## config.mk

```make
export PLATFORM = asap7
export DESIGN_NAME = midi_msg_parser_flat
export DESIGN_NICKNAME = d
export VERILOG_FILES = /design/src/rtl/midi_msg_parser_if.sv /design/src/rtl/midi_msg_parser.sv /design/src/flat_wrapper.sv
export SDC_FILE = /design/constraint.sdc
export NUM_CORES = 1
export LEC_CHECK = 0
export BUFFER_PORTS_ARGS = -buffer_cell BUFx3_ASAP7_75t_R
export CORE_UTILIZATION = 45
export CORNER = WC
export DETAILED_ROUTE_END_ITERATION = 8
export MAX_ROUTING_LAYER = M5
export PLACE_DENSITY = 0.66
export SLEW_MARGIN = 20
export SYNTH_ARGS = -nofsm -noshare
export SYNTH_HDL_FRONTEND = slang
export SYNTH_SLANG_ARGS = --single-unit
```

## constraint.sdc

```tcl
# times in ps, capacitances in fF
create_clock -name clk -period 780 [get_ports clk]
set_input_delay 0 -clock clk [delete_from_list [all_inputs] [get_ports clk]]
set_output_delay 0 -clock clk [all_outputs]
set_load 1 [all_outputs]
```

## src/rtl/midi_msg_parser_if.sv

```systemverilog
// Byte-in / message-out bundle for the MIDI message parser.
// The slave side is the parser; the master side feeds bytes and observes results.
interface midi_msg_parser_if;
  logic       byte_valid;
  logic [7:0] byte_in;
  logic       byte_ferr;

  logic       msg_valid;
  logic [7:0] msg_status;
  logic [6:0] msg_data1;
  logic [6:0] msg_data2;
  logic [1:0] msg_len;

  logic       rt_valid;
  logic [7:0] rt_byte;

  logic       sysex_active;
  logic [7:0] frame_err_cnt;

  modport master (
    output byte_valid, byte_in, byte_ferr,
    input  msg_valid, msg_status, msg_data1, msg_data2, msg_len,
    input  rt_valid, rt_byte, sysex_active, frame_err_cnt
  );

  modport slave (
    input  byte_valid, byte_in, byte_ferr,
    output msg_valid, msg_status, msg_data1, msg_data2, msg_len,
    output rt_valid, rt_byte, sysex_active, frame_err_cnt
  );
endinterface

```

## src/rtl/midi_msg_parser.sv

```systemverilog
// MIDI byte-to-message parser: assembles channel-voice and system-common
// messages with running status, passes realtime bytes through immediately,
// swallows SysEx payloads and counts framing errors.
module midi_msg_parser #(
  parameter bit RUNNING_STATUS_EN = 1'b1,
  parameter bit VEL0_NOTEOFF      = 1'b1
) (
  input logic               clk,
  input logic               reset_n,
  midi_msg_parser_if.slave  bus
);

  typedef enum logic [1:0] {
    StIdle   = 2'd0,
    StVoice  = 2'd1,
    StCommon = 2'd2,
    StSysex  = 2'd3
  } state_e;

  state_e     state_q, state_d;
  logic [7:0] status_q, status_d;
  logic [1:0] need_q, need_d;
  logic [1:0] idx_q, idx_d;
  logic [6:0] data1_q, data1_d;

  logic       msg_valid_q, msg_valid_d;
  logic [7:0] msg_status_q, msg_status_d;
  logic [6:0] msg_data1_q, msg_data1_d;
  logic [6:0] msg_data2_q, msg_data2_d;
  logic [1:0] msg_len_q, msg_len_d;
  logic       rt_valid_q, rt_valid_d;
  logic [7:0] rt_byte_q, rt_byte_d;
  logic [7:0] ferr_cnt_q, ferr_cnt_d;

  logic       is_note_off_v0;

  // Note-on with velocity 0 completing on this byte is re-labelled as note-off.
  assign is_note_off_v0 = VEL0_NOTEOFF && (status_q[7:4] == 4'h9) &&
                          (bus.byte_in[6:0] == 7'd0);

  // Next-state decode: framing errors first, then realtime, status, data.
  always_comb begin
    state_d      = state_q;
    status_d     = status_q;
    need_d       = need_q;
    idx_d        = idx_q;
    data1_d      = data1_q;
    msg_valid_d  = 1'b0;
    msg_status_d = msg_status_q;
    msg_data1_d  = msg_data1_q;
    msg_data2_d  = msg_data2_q;
    msg_len_d    = msg_len_q;
    rt_valid_d   = 1'b0;
    rt_byte_d    = rt_byte_q;
    ferr_cnt_d   = ferr_cnt_q;

    if (bus.byte_valid) begin
      if (bus.byte_ferr) begin
        // Corrupt byte: drop it and restart data collection, keep status.
        idx_d = 2'd0;
        if (ferr_cnt_q != 8'hFF) ferr_cnt_d = ferr_cnt_q + 8'd1;
      end else if (bus.byte_in >= 8'hF8) begin
        // Realtime bytes never disturb the message in progress.
        rt_valid_d = 1'b1;
        rt_byte_d  = bus.byte_in;
      end else if (bus.byte_in[7]) begin
        idx_d    = 2'd0;
        status_d = bus.byte_in;
        case (bus.byte_in[7:4])
          4'h8, 4'h9, 4'hA, 4'hB, 4'hE: begin
            need_d  = 2'd2;
            state_d = StVoice;
          end
          4'hC, 4'hD: begin
            need_d  = 2'd1;
            state_d = StVoice;
          end
          default: begin
            case (bus.byte_in[3:0])
              4'h1, 4'h3: begin
                need_d  = 2'd1;
                state_d = StCommon;
              end
              4'h2: begin
                need_d  = 2'd2;
                state_d = StCommon;
              end
              4'h6: begin
                msg_valid_d  = 1'b1;
                msg_status_d = bus.byte_in;
                msg_data1_d  = 7'd0;
                msg_data2_d  = 7'd0;
                msg_len_d    = 2'd0;
                state_d      = StIdle;
              end
              4'h0:    state_d = StSysex;
              default: state_d = StIdle;
            endcase
          end
        endcase
      end else if (state_q == StVoice || state_q == StCommon) begin
        if (idx_q == 2'd0 && need_q == 2'd2) begin
          data1_d = bus.byte_in[6:0];
          idx_d   = 2'd1;
        end else begin
          msg_valid_d  = 1'b1;
          msg_status_d = status_q;
          msg_len_d    = need_q;
          idx_d        = 2'd0;
          if (need_q == 2'd1) begin
            msg_data1_d = bus.byte_in[6:0];
            msg_data2_d = 7'd0;
          end else begin
            msg_data1_d = data1_q;
            msg_data2_d = bus.byte_in[6:0];
            if (is_note_off_v0) msg_status_d = {4'h8, status_q[3:0]};
          end
          if (state_q == StCommon || !RUNNING_STATUS_EN) state_d = StIdle;
        end
      end
    end
  end

  // State and output registers, synchronous active-low reset.
  always_ff @(posedge clk) begin
    if (!reset_n) begin
      state_q      <= StIdle;
      status_q     <= 8'd0;
      need_q       <= 2'd0;
      idx_q        <= 2'd0;
      data1_q      <= 7'd0;
      msg_valid_q  <= 1'b0;
      msg_status_q <= 8'd0;
      msg_data1_q  <= 7'd0;
      msg_data2_q  <= 7'd0;
      msg_len_q    <= 2'd0;
      rt_valid_q   <= 1'b0;
      rt_byte_q    <= 8'd0;
      ferr_cnt_q   <= 8'd0;
    end else begin
      state_q      <= state_d;
      status_q     <= status_d;
      need_q       <= need_d;
      idx_q        <= idx_d;
      data1_q      <= data1_d;
      msg_valid_q  <= msg_valid_d;
      msg_status_q <= msg_status_d;
      msg_data1_q  <= msg_data1_d;
      msg_data2_q  <= msg_data2_d;
      msg_len_q    <= msg_len_d;
      rt_valid_q   <= rt_valid_d;
      rt_byte_q    <= rt_byte_d;
      ferr_cnt_q   <= ferr_cnt_d;
    end
  end

  assign bus.msg_valid     = msg_valid_q;
  assign bus.msg_status    = msg_status_q;
  assign bus.msg_data1     = msg_data1_q;
  assign bus.msg_data2     = msg_data2_q;
  assign bus.msg_len       = msg_len_q;
  assign bus.rt_valid      = rt_valid_q;
  assign bus.rt_byte       = rt_byte_q;
  assign bus.sysex_active  = (state_q == StSysex);
  assign bus.frame_err_cnt = ferr_cnt_q;

endmodule

```

## src/flat_wrapper.sv

```systemverilog
// flat-port wrapper written by rule: the top's interface ports become plain ports
module midi_msg_parser_flat 
#(
  parameter bit RUNNING_STATUS_EN = 1'b1,
  parameter bit VEL0_NOTEOFF      = 1'b1
)
  (clk, reset_n, bus_byte_valid, bus_byte_in, bus_byte_ferr, bus_msg_valid, bus_msg_status, bus_msg_data1, bus_msg_data2, bus_msg_len, bus_rt_valid, bus_rt_byte, bus_sysex_active, bus_frame_err_cnt);
  midi_msg_parser_if bus_i ();
  input logic clk;
  input logic reset_n;
  input wire logic [$bits(bus_i.byte_valid)-1:0] bus_byte_valid;
  input wire logic [$bits(bus_i.byte_in)-1:0] bus_byte_in;
  input wire logic [$bits(bus_i.byte_ferr)-1:0] bus_byte_ferr;
  output wire logic [$bits(bus_i.msg_valid)-1:0] bus_msg_valid;
  output wire logic [$bits(bus_i.msg_status)-1:0] bus_msg_status;
  output wire logic [$bits(bus_i.msg_data1)-1:0] bus_msg_data1;
  output wire logic [$bits(bus_i.msg_data2)-1:0] bus_msg_data2;
  output wire logic [$bits(bus_i.msg_len)-1:0] bus_msg_len;
  output wire logic [$bits(bus_i.rt_valid)-1:0] bus_rt_valid;
  output wire logic [$bits(bus_i.rt_byte)-1:0] bus_rt_byte;
  output wire logic [$bits(bus_i.sysex_active)-1:0] bus_sysex_active;
  output wire logic [$bits(bus_i.frame_err_cnt)-1:0] bus_frame_err_cnt;
  assign bus_i.byte_valid = bus_byte_valid;
  assign bus_i.byte_in = bus_byte_in;
  assign bus_i.byte_ferr = bus_byte_ferr;
  assign bus_msg_valid = bus_i.msg_valid;
  assign bus_msg_status = bus_i.msg_status;
  assign bus_msg_data1 = bus_i.msg_data1;
  assign bus_msg_data2 = bus_i.msg_data2;
  assign bus_msg_len = bus_i.msg_len;
  assign bus_rt_valid = bus_i.rt_valid;
  assign bus_rt_byte = bus_i.rt_byte;
  assign bus_sysex_active = bus_i.sysex_active;
  assign bus_frame_err_cnt = bus_i.frame_err_cnt;
  midi_msg_parser #(.RUNNING_STATUS_EN(RUNNING_STATUS_EN), .VEL0_NOTEOFF(VEL0_NOTEOFF)) u_core (.clk(clk), .reset_n(reset_n), .bus(bus_i));
endmodule
```

Word level (Yosys, flattened, before mapping):

Cells that the tools add are included.

* $add $sub $neg: 1
* order comparisons: 1
* eq/ne operators: 22
* muxes and demuxes: 41
* bitwise gates (word level): 5
* reduce and logical (&&, ||, !) cells: 25

Operators with widths (count)
* 7-bit 2-to-1 mux: 10
* 8-bit 2-to-1 mux: 7
* 4-bit == test (second input constant): 8
* 2-bit 2-to-1 mux: 14
* 2-bit case mux with 2 select lines: 3
* 6-bit AND reduction: 2
* 3-bit AND reduction: 3
* 8-bit by 1-bit adder with 8-bit output (second input constant): 1
* 4-bit by 2-bit == test with 1-bit output (second input constant): 2
* 8-bit >= comparator (second input constant): 1
* 8-bit inequality test (second input constant): 1
* 7-bit logical NOT: 1
* 1-bit 2-to-1 mux: 7
* 7-bit AND reduction: 1
* 7-bit OR reduction: 1
* 2-bit == test (second input constant): 3
* 2-bit inequality test (second input constant): 3
* 3-bit OR reduction: 2
* 1-bit inverter: 5
* 5-bit AND reduction: 1
* 5-bit OR reduction: 1
* 2-bit by 1-bit == test with 1-bit output (second input constant): 2
* 4-bit by 1-bit == test with 1-bit output (second input constant): 1
* 4-bit by 3-bit == test with 1-bit output (second input constant): 1
* other kinds (11): 14

* bits in registers: 63
* input bits: 12
* output and inout port bits: 43
* word-level logic and storage cells: 108

Depth between registers and ports, before layout:

* word-level depth: 7
* mapped depth: 8
* gate-level depth less buffers: 5

Worst setup path after synthesis:

Ideal clock, no wire load.

* path kind: flip-flop to flip-flop
* from: register u_core.state_q[1]
* to: register u_core.data1_q[6]
* arrival: 403.2 ps
* slack: 349.2 ps
* cell stages (with the launch flop): 9
* cells stage by stage: DFFHQNx1 > XOR2x2 > OAI21x1 > OR4x1 > BUFx3 > BUFx2 > NAND2x1 > OA211x2 > BUFx2

* word-level cells in the longest chain between the ends: 3

Ends and longest elaborated chain
* start: declaration: line midi_msg_parser.sv:20 `state_e state_q, state_d;`
* start signal: assignment: line midi_msg_parser.sv:127 `state_q <= StIdle;`
* start signal: assignment: line midi_msg_parser.sv:141 `state_q <= state_d;`
* 2-bit by 1-bit == test with 1-bit output or 2-bit == test (tied branches): line midi_msg_parser.sv:101 `end else if (state_q == StVoice || state_q == StCommon) begin`
* 1-bit logical OR (*): line midi_msg_parser.sv:101
* 6-bit AND reduction (no source line) (*)
* end signal: assignment: line midi_msg_parser.sv:145 `data1_q <= data1_d;`
* end: declaration: line midi_msg_parser.sv:24 `logic [6:0] data1_q, data1_d;`

Mark *: on every way between the ends. The rest lies on a longest branch, timed or not.
A chain may end at the register's enable or synchronous reset.

Worst setup path after layout:

* from: register u_core.need_q[0]
* to: register u_core.msg_len_q[0] (netlist: u_core.bus.msg_len[0])

* word-level cells in the longest chain between the ends: 4

Ends and longest elaborated chain
* start: declaration: line midi_msg_parser.sv:22 `logic [1:0] need_q, need_d;`
* start signal: assignment: line midi_msg_parser.sv:143 `need_q <= need_d;`
* 2-bit == test: line midi_msg_parser.sv:102 `if (idx_q == 2'd0 && need_q == 2'd2) begin`
* 1-bit logical AND: line midi_msg_parser.sv:102
* 2-bit inequality test (no source line)
* 7-bit AND reduction (no source line)
* end signal: assignment: line midi_msg_parser.sv:150 `msg_len_q <= msg_len_d;`
* end: declaration: line midi_msg_parser.sv:30 `logic [1:0] msg_len_q, msg_len_d;`

Parallel ways exist; a longest one is shown, timed or not. The select of a mux whose other input is x is not followed.

==> reports/qor.yml <==
run_status:
  outcome: "completed"
clocking:
  root_buffer: "BUFx2"
  cts_buffers: 9
  path_clk_slew_ps: 52
  cts_tree: "built"
  cts.sinks: 62
  cts-htree-levels: 3
  cts_setup_buffers: 0
  hold_buffers: 25
  clk_path_buf_depth: 2
  clk_latency_ps: 94
  cts.repair.resized: 0
floorplanning:
  chipHeight_um: 12.0
  start_util: 0.463
  die_area_um2: 143
  fp.dieW_um: 12.0
  num_io_pins: 55
  std_cell_rows: 36
  core_area_um2: 96.6
critical_path:
  required_ps: 857
  r2r_end: "u_core.bus.msg_len[0]"
  crit_family: "compound AO/OA/AOI/OAI gates"
  cp-end-kind: "flip-flop"
  setup.worst_path.class: "flip-flop to flip-flop"
  endpoint: "u_core.bus.msg_len[0]"
  cp_max_fo: 19
  max_stage_delay_ps: 143
  cp.arrival_ps: 584
  worst-path-stages: 6
  worstSetupStartpoint: "u_core.need_q[0]"
  crit_slowest_cell: "DFFHQNx1"
  rr_worst_depth: 6
  cp_cell_sequence: "NAND2x1 -> OA211x2 -> OAI21x1 -> BUFx2 -> NAND2x1 -> AOI21x1"
  crit_top_cell: "NAND2x1"
  regToRegSetupSlack_ps: 272
  worst-path-buf-inv: 1
  r2r-start: "u_core.need_q[0]"
  start_kind: "flip-flop"
global_routing:
  grt_max_degree: 48
  grt_pass1_vias: 2919
  grt_pass1_wl_mm: 1.40
  grt_usage: 0.103
  overflow: 0
sta:
  max_slew_margin: 0.317
  final-hold-violation-count: 0
  fmax_mhz: 1970
  min_period_over_period: 0.651
  setup_slack_ps: 272
  tightest_slew_ps: 219
  maxSlewViolCount: 0
  fin_worst_skew_ps: 8.25
  rsz0062_at_grt: "false"
  setup-violations-final: 0
  period_needed_ps: 508
  fin_setup_tns_ps: 0
place:
  place_hpwl_um: 561
  gp_congestion: 0.586
  place_ws_ps: 268
  placed_area_um2: 47.9
  portBuffers: 54
route:
  viasPerCell: 6.30
  vias: 3039
  drc: 0
  wl_m3_um: 376
  wl_m4_um: 94
  dr.max_layer_used: "M5"
  wl_per_cell_um: 1.79
  drt-total-wl_um: 863
  drt_iter0_markers: 119
  ant_nets: 0
  wl_m2_um: 357
  firstDrtPassIters: 4
power_and_ir_drop:
  p_int_mw: 0.110
  p_sw_mw: 0.0371
  powerDensity_nw_per_um2: 2860
  p_seq_frac: 0.517
  power_leakage_nw: 755
  switching_share: 0.251
  ir_worst_vdd_mv: 1.54
  clockPowerShare: 0.385
  combPwrFrac: 0.098
logic_synthesis:
  synth_seq_cells: 62
  synthTopCellsByArea: "DFFHQNx1, OA211x2, BUFx2"
  synth_top_area_frac: 0.404
  synth_area_um2: 44.7
  synth_nets: 370
  ys_seq_area_frac: 0.404
  ys_warn_count: 1
  synth_top_area_cell: "DFFHQNx1"
  async_flop_share: 0
  synth_cell_types: 27
  syn_inst: 358
  ys.flop_type: "DFFHQNx1"
  synth_area_per_cell_um2: 0.125
finish:
  final_cell_area_um2: 51.7
  n_antenna_cell: 0
  layout-drive-gt1-share: 0.461
  area_growth_pct: 15.6
  num-nets-final: 417
  final_util: 0.535
job:
  maxCapViolCount: 0
min_path:
  hp-class: "input port to flip-flop"
==> registers in the layout, indices dropped and copies added (netlist names) <==
| signal | count |
|---|---|
| u_core.need_q | 2 |
| u_core.bus.msg_len | 2 |
| u_core.data1_q | 7 |
| u_core.bus.rt_byte | 8 |
| u_core.bus.msg_data2 | 7 |
| u_core.bus.rt_valid | 1 |
| u_core.bus.msg_status | 8 |
| u_core.bus.msg_valid | 1 |
| u_core.bus.frame_err_cnt | 8 |
| u_core.status_q | 8 |
| u_core.bus.msg_data1 | 7 |
| u_core.state_q | 2 |
| u_core.idx_q | 1 |
==> metrics by stage <==
stage	power, mW	hold WS (ps)	std cells
finish	0.148	6.40	482
global route	0.152	2.48	482
CTS	0.148	1.15	480
detailed placement	0.0923	57.5	439
global placement	0.0922	56.8	439
floorplan	0.0900	23.2	358
==> cell families (layout without fill, tap and decap cells) <==
| kind of cell | count (synthesis) | after routing | share of synthesized area |
|---|---|---|---|
| buffers and inverters | 105 | 157 | 0.141 |
| and+or+nand+nor | 98 | 98 | 0.209 |
| AOI/OAI and AO/OA | 89 | 89 | 0.231 |
| DFF | 62 | 62 | 0.404 |
| xor gates and xnor gates | 4 | 4 | 0.0144 |
==> power by group through the flow <==
| stage | combinational, mW | sequential, mW | clock (mW) |
|---|---|---|---|
| 5_1_grt | 0.0153 | 0.0765 | 0.0598 |
| 3_5_place_dp | 0.0126 | 0.0797 | 0 |
| 4_1_cts | 0.0144 | 0.0764 | 0.0573 |
| 2_1_floorplan | 0.0106 | 0.0794 | 0 |
| 6_report | 0.0145 | 0.0764 | 0.0570 |
| 3_3_place_gp | 0.0126 | 0.0796 | 0 |
==> layer usage <==
layer,vias up,track usage
M6,0,-
M5,0,0.0268
M3,169,0.142
M4,32,0.0259
M2,1584,0.194
M1,1254,-
M7,-,-
==> layout make-up <==
cell class,count,area (µm²)
tap,72,2.10
multi-input combinational,191,20.3
inverter,58,2.54
clock buffer,13,1.53
fill,535,44.9
timing repair buffer,83,6.84
sequential,62,18.1
clock inverter,3,0.248
==> worst register-to-register path: stages, from the launching register on <==
cell      delay (ps)
DFFHQNx1         143
NAND2x1           37
OA211x2           59
OAI21x1          106
BUFx2             98
NAND2x1           28
AOI21x1           20
==> worst min-delay path by stage <==
stage / cells after the start / end / slack, ps / startpoint
finish: 3 / u_core.need_q[0] / 6 / reset_n
global route: 3 / u_core.need_q[0] / 2 / reset_n
floorplan: 3 / u_core.idx_q[0] / 23 / bus_byte_valid
global placement: 4 / u_core.idx_q[0] / 57 / bus_byte_valid
CTS: 5 / u_core.state_q[0] / 1 / bus_byte_in[3]
detailed placement: 4 / u_core.idx_q[0] / 57 / bus_byte_valid
==> placed cells by master (no fill, tap or decap), types with 2 or more instances in the layout <==
master / synthesis / final
AND2x2: 14 / 14
AND3x1: 14 / 14
AND5x2: 2 / 2
AO21x1: 9 / 9
AOI211x1: 9 / 9
AOI21x1: 6 / 6
BUFx2: 40 / 38
BUFx3: 2 / 54
BUFx4f: 2 / 2
DFFHQNx1: 62 / 62
INVx1: 58 / 58
INVx3: 0 / 2
NAND2x1: 26 / 26
NOR2x1: 8 / 8
NOR3x1: 2 / 2
OA211x2: 35 / 35
OA21x2: 23 / 23
OAI21x1: 6 / 6
OR2x2: 11 / 11
OR3x1: 11 / 11
OR4x1: 6 / 6
OR5x1: 2 / 2
XNOR2x2: 3 / 3
==> cell usage after synthesis (3+ instances only) <==
master and instances:
OAI21x1 6, XNOR2x2 3, NOR2x1 8, BUFx6f 3
INVx1 58, AOI21x1 6, AO21x1 9, OA211x2 35
OA21x2 23, OR2x2 11, BUFx2 40, DFFHQNx1 62
AOI211x1 9, OR3x1 11, AND3x1 14, AND2x2 14
NAND2x1 26, OR4x1 6
Power figures use the tool's default switching activity.
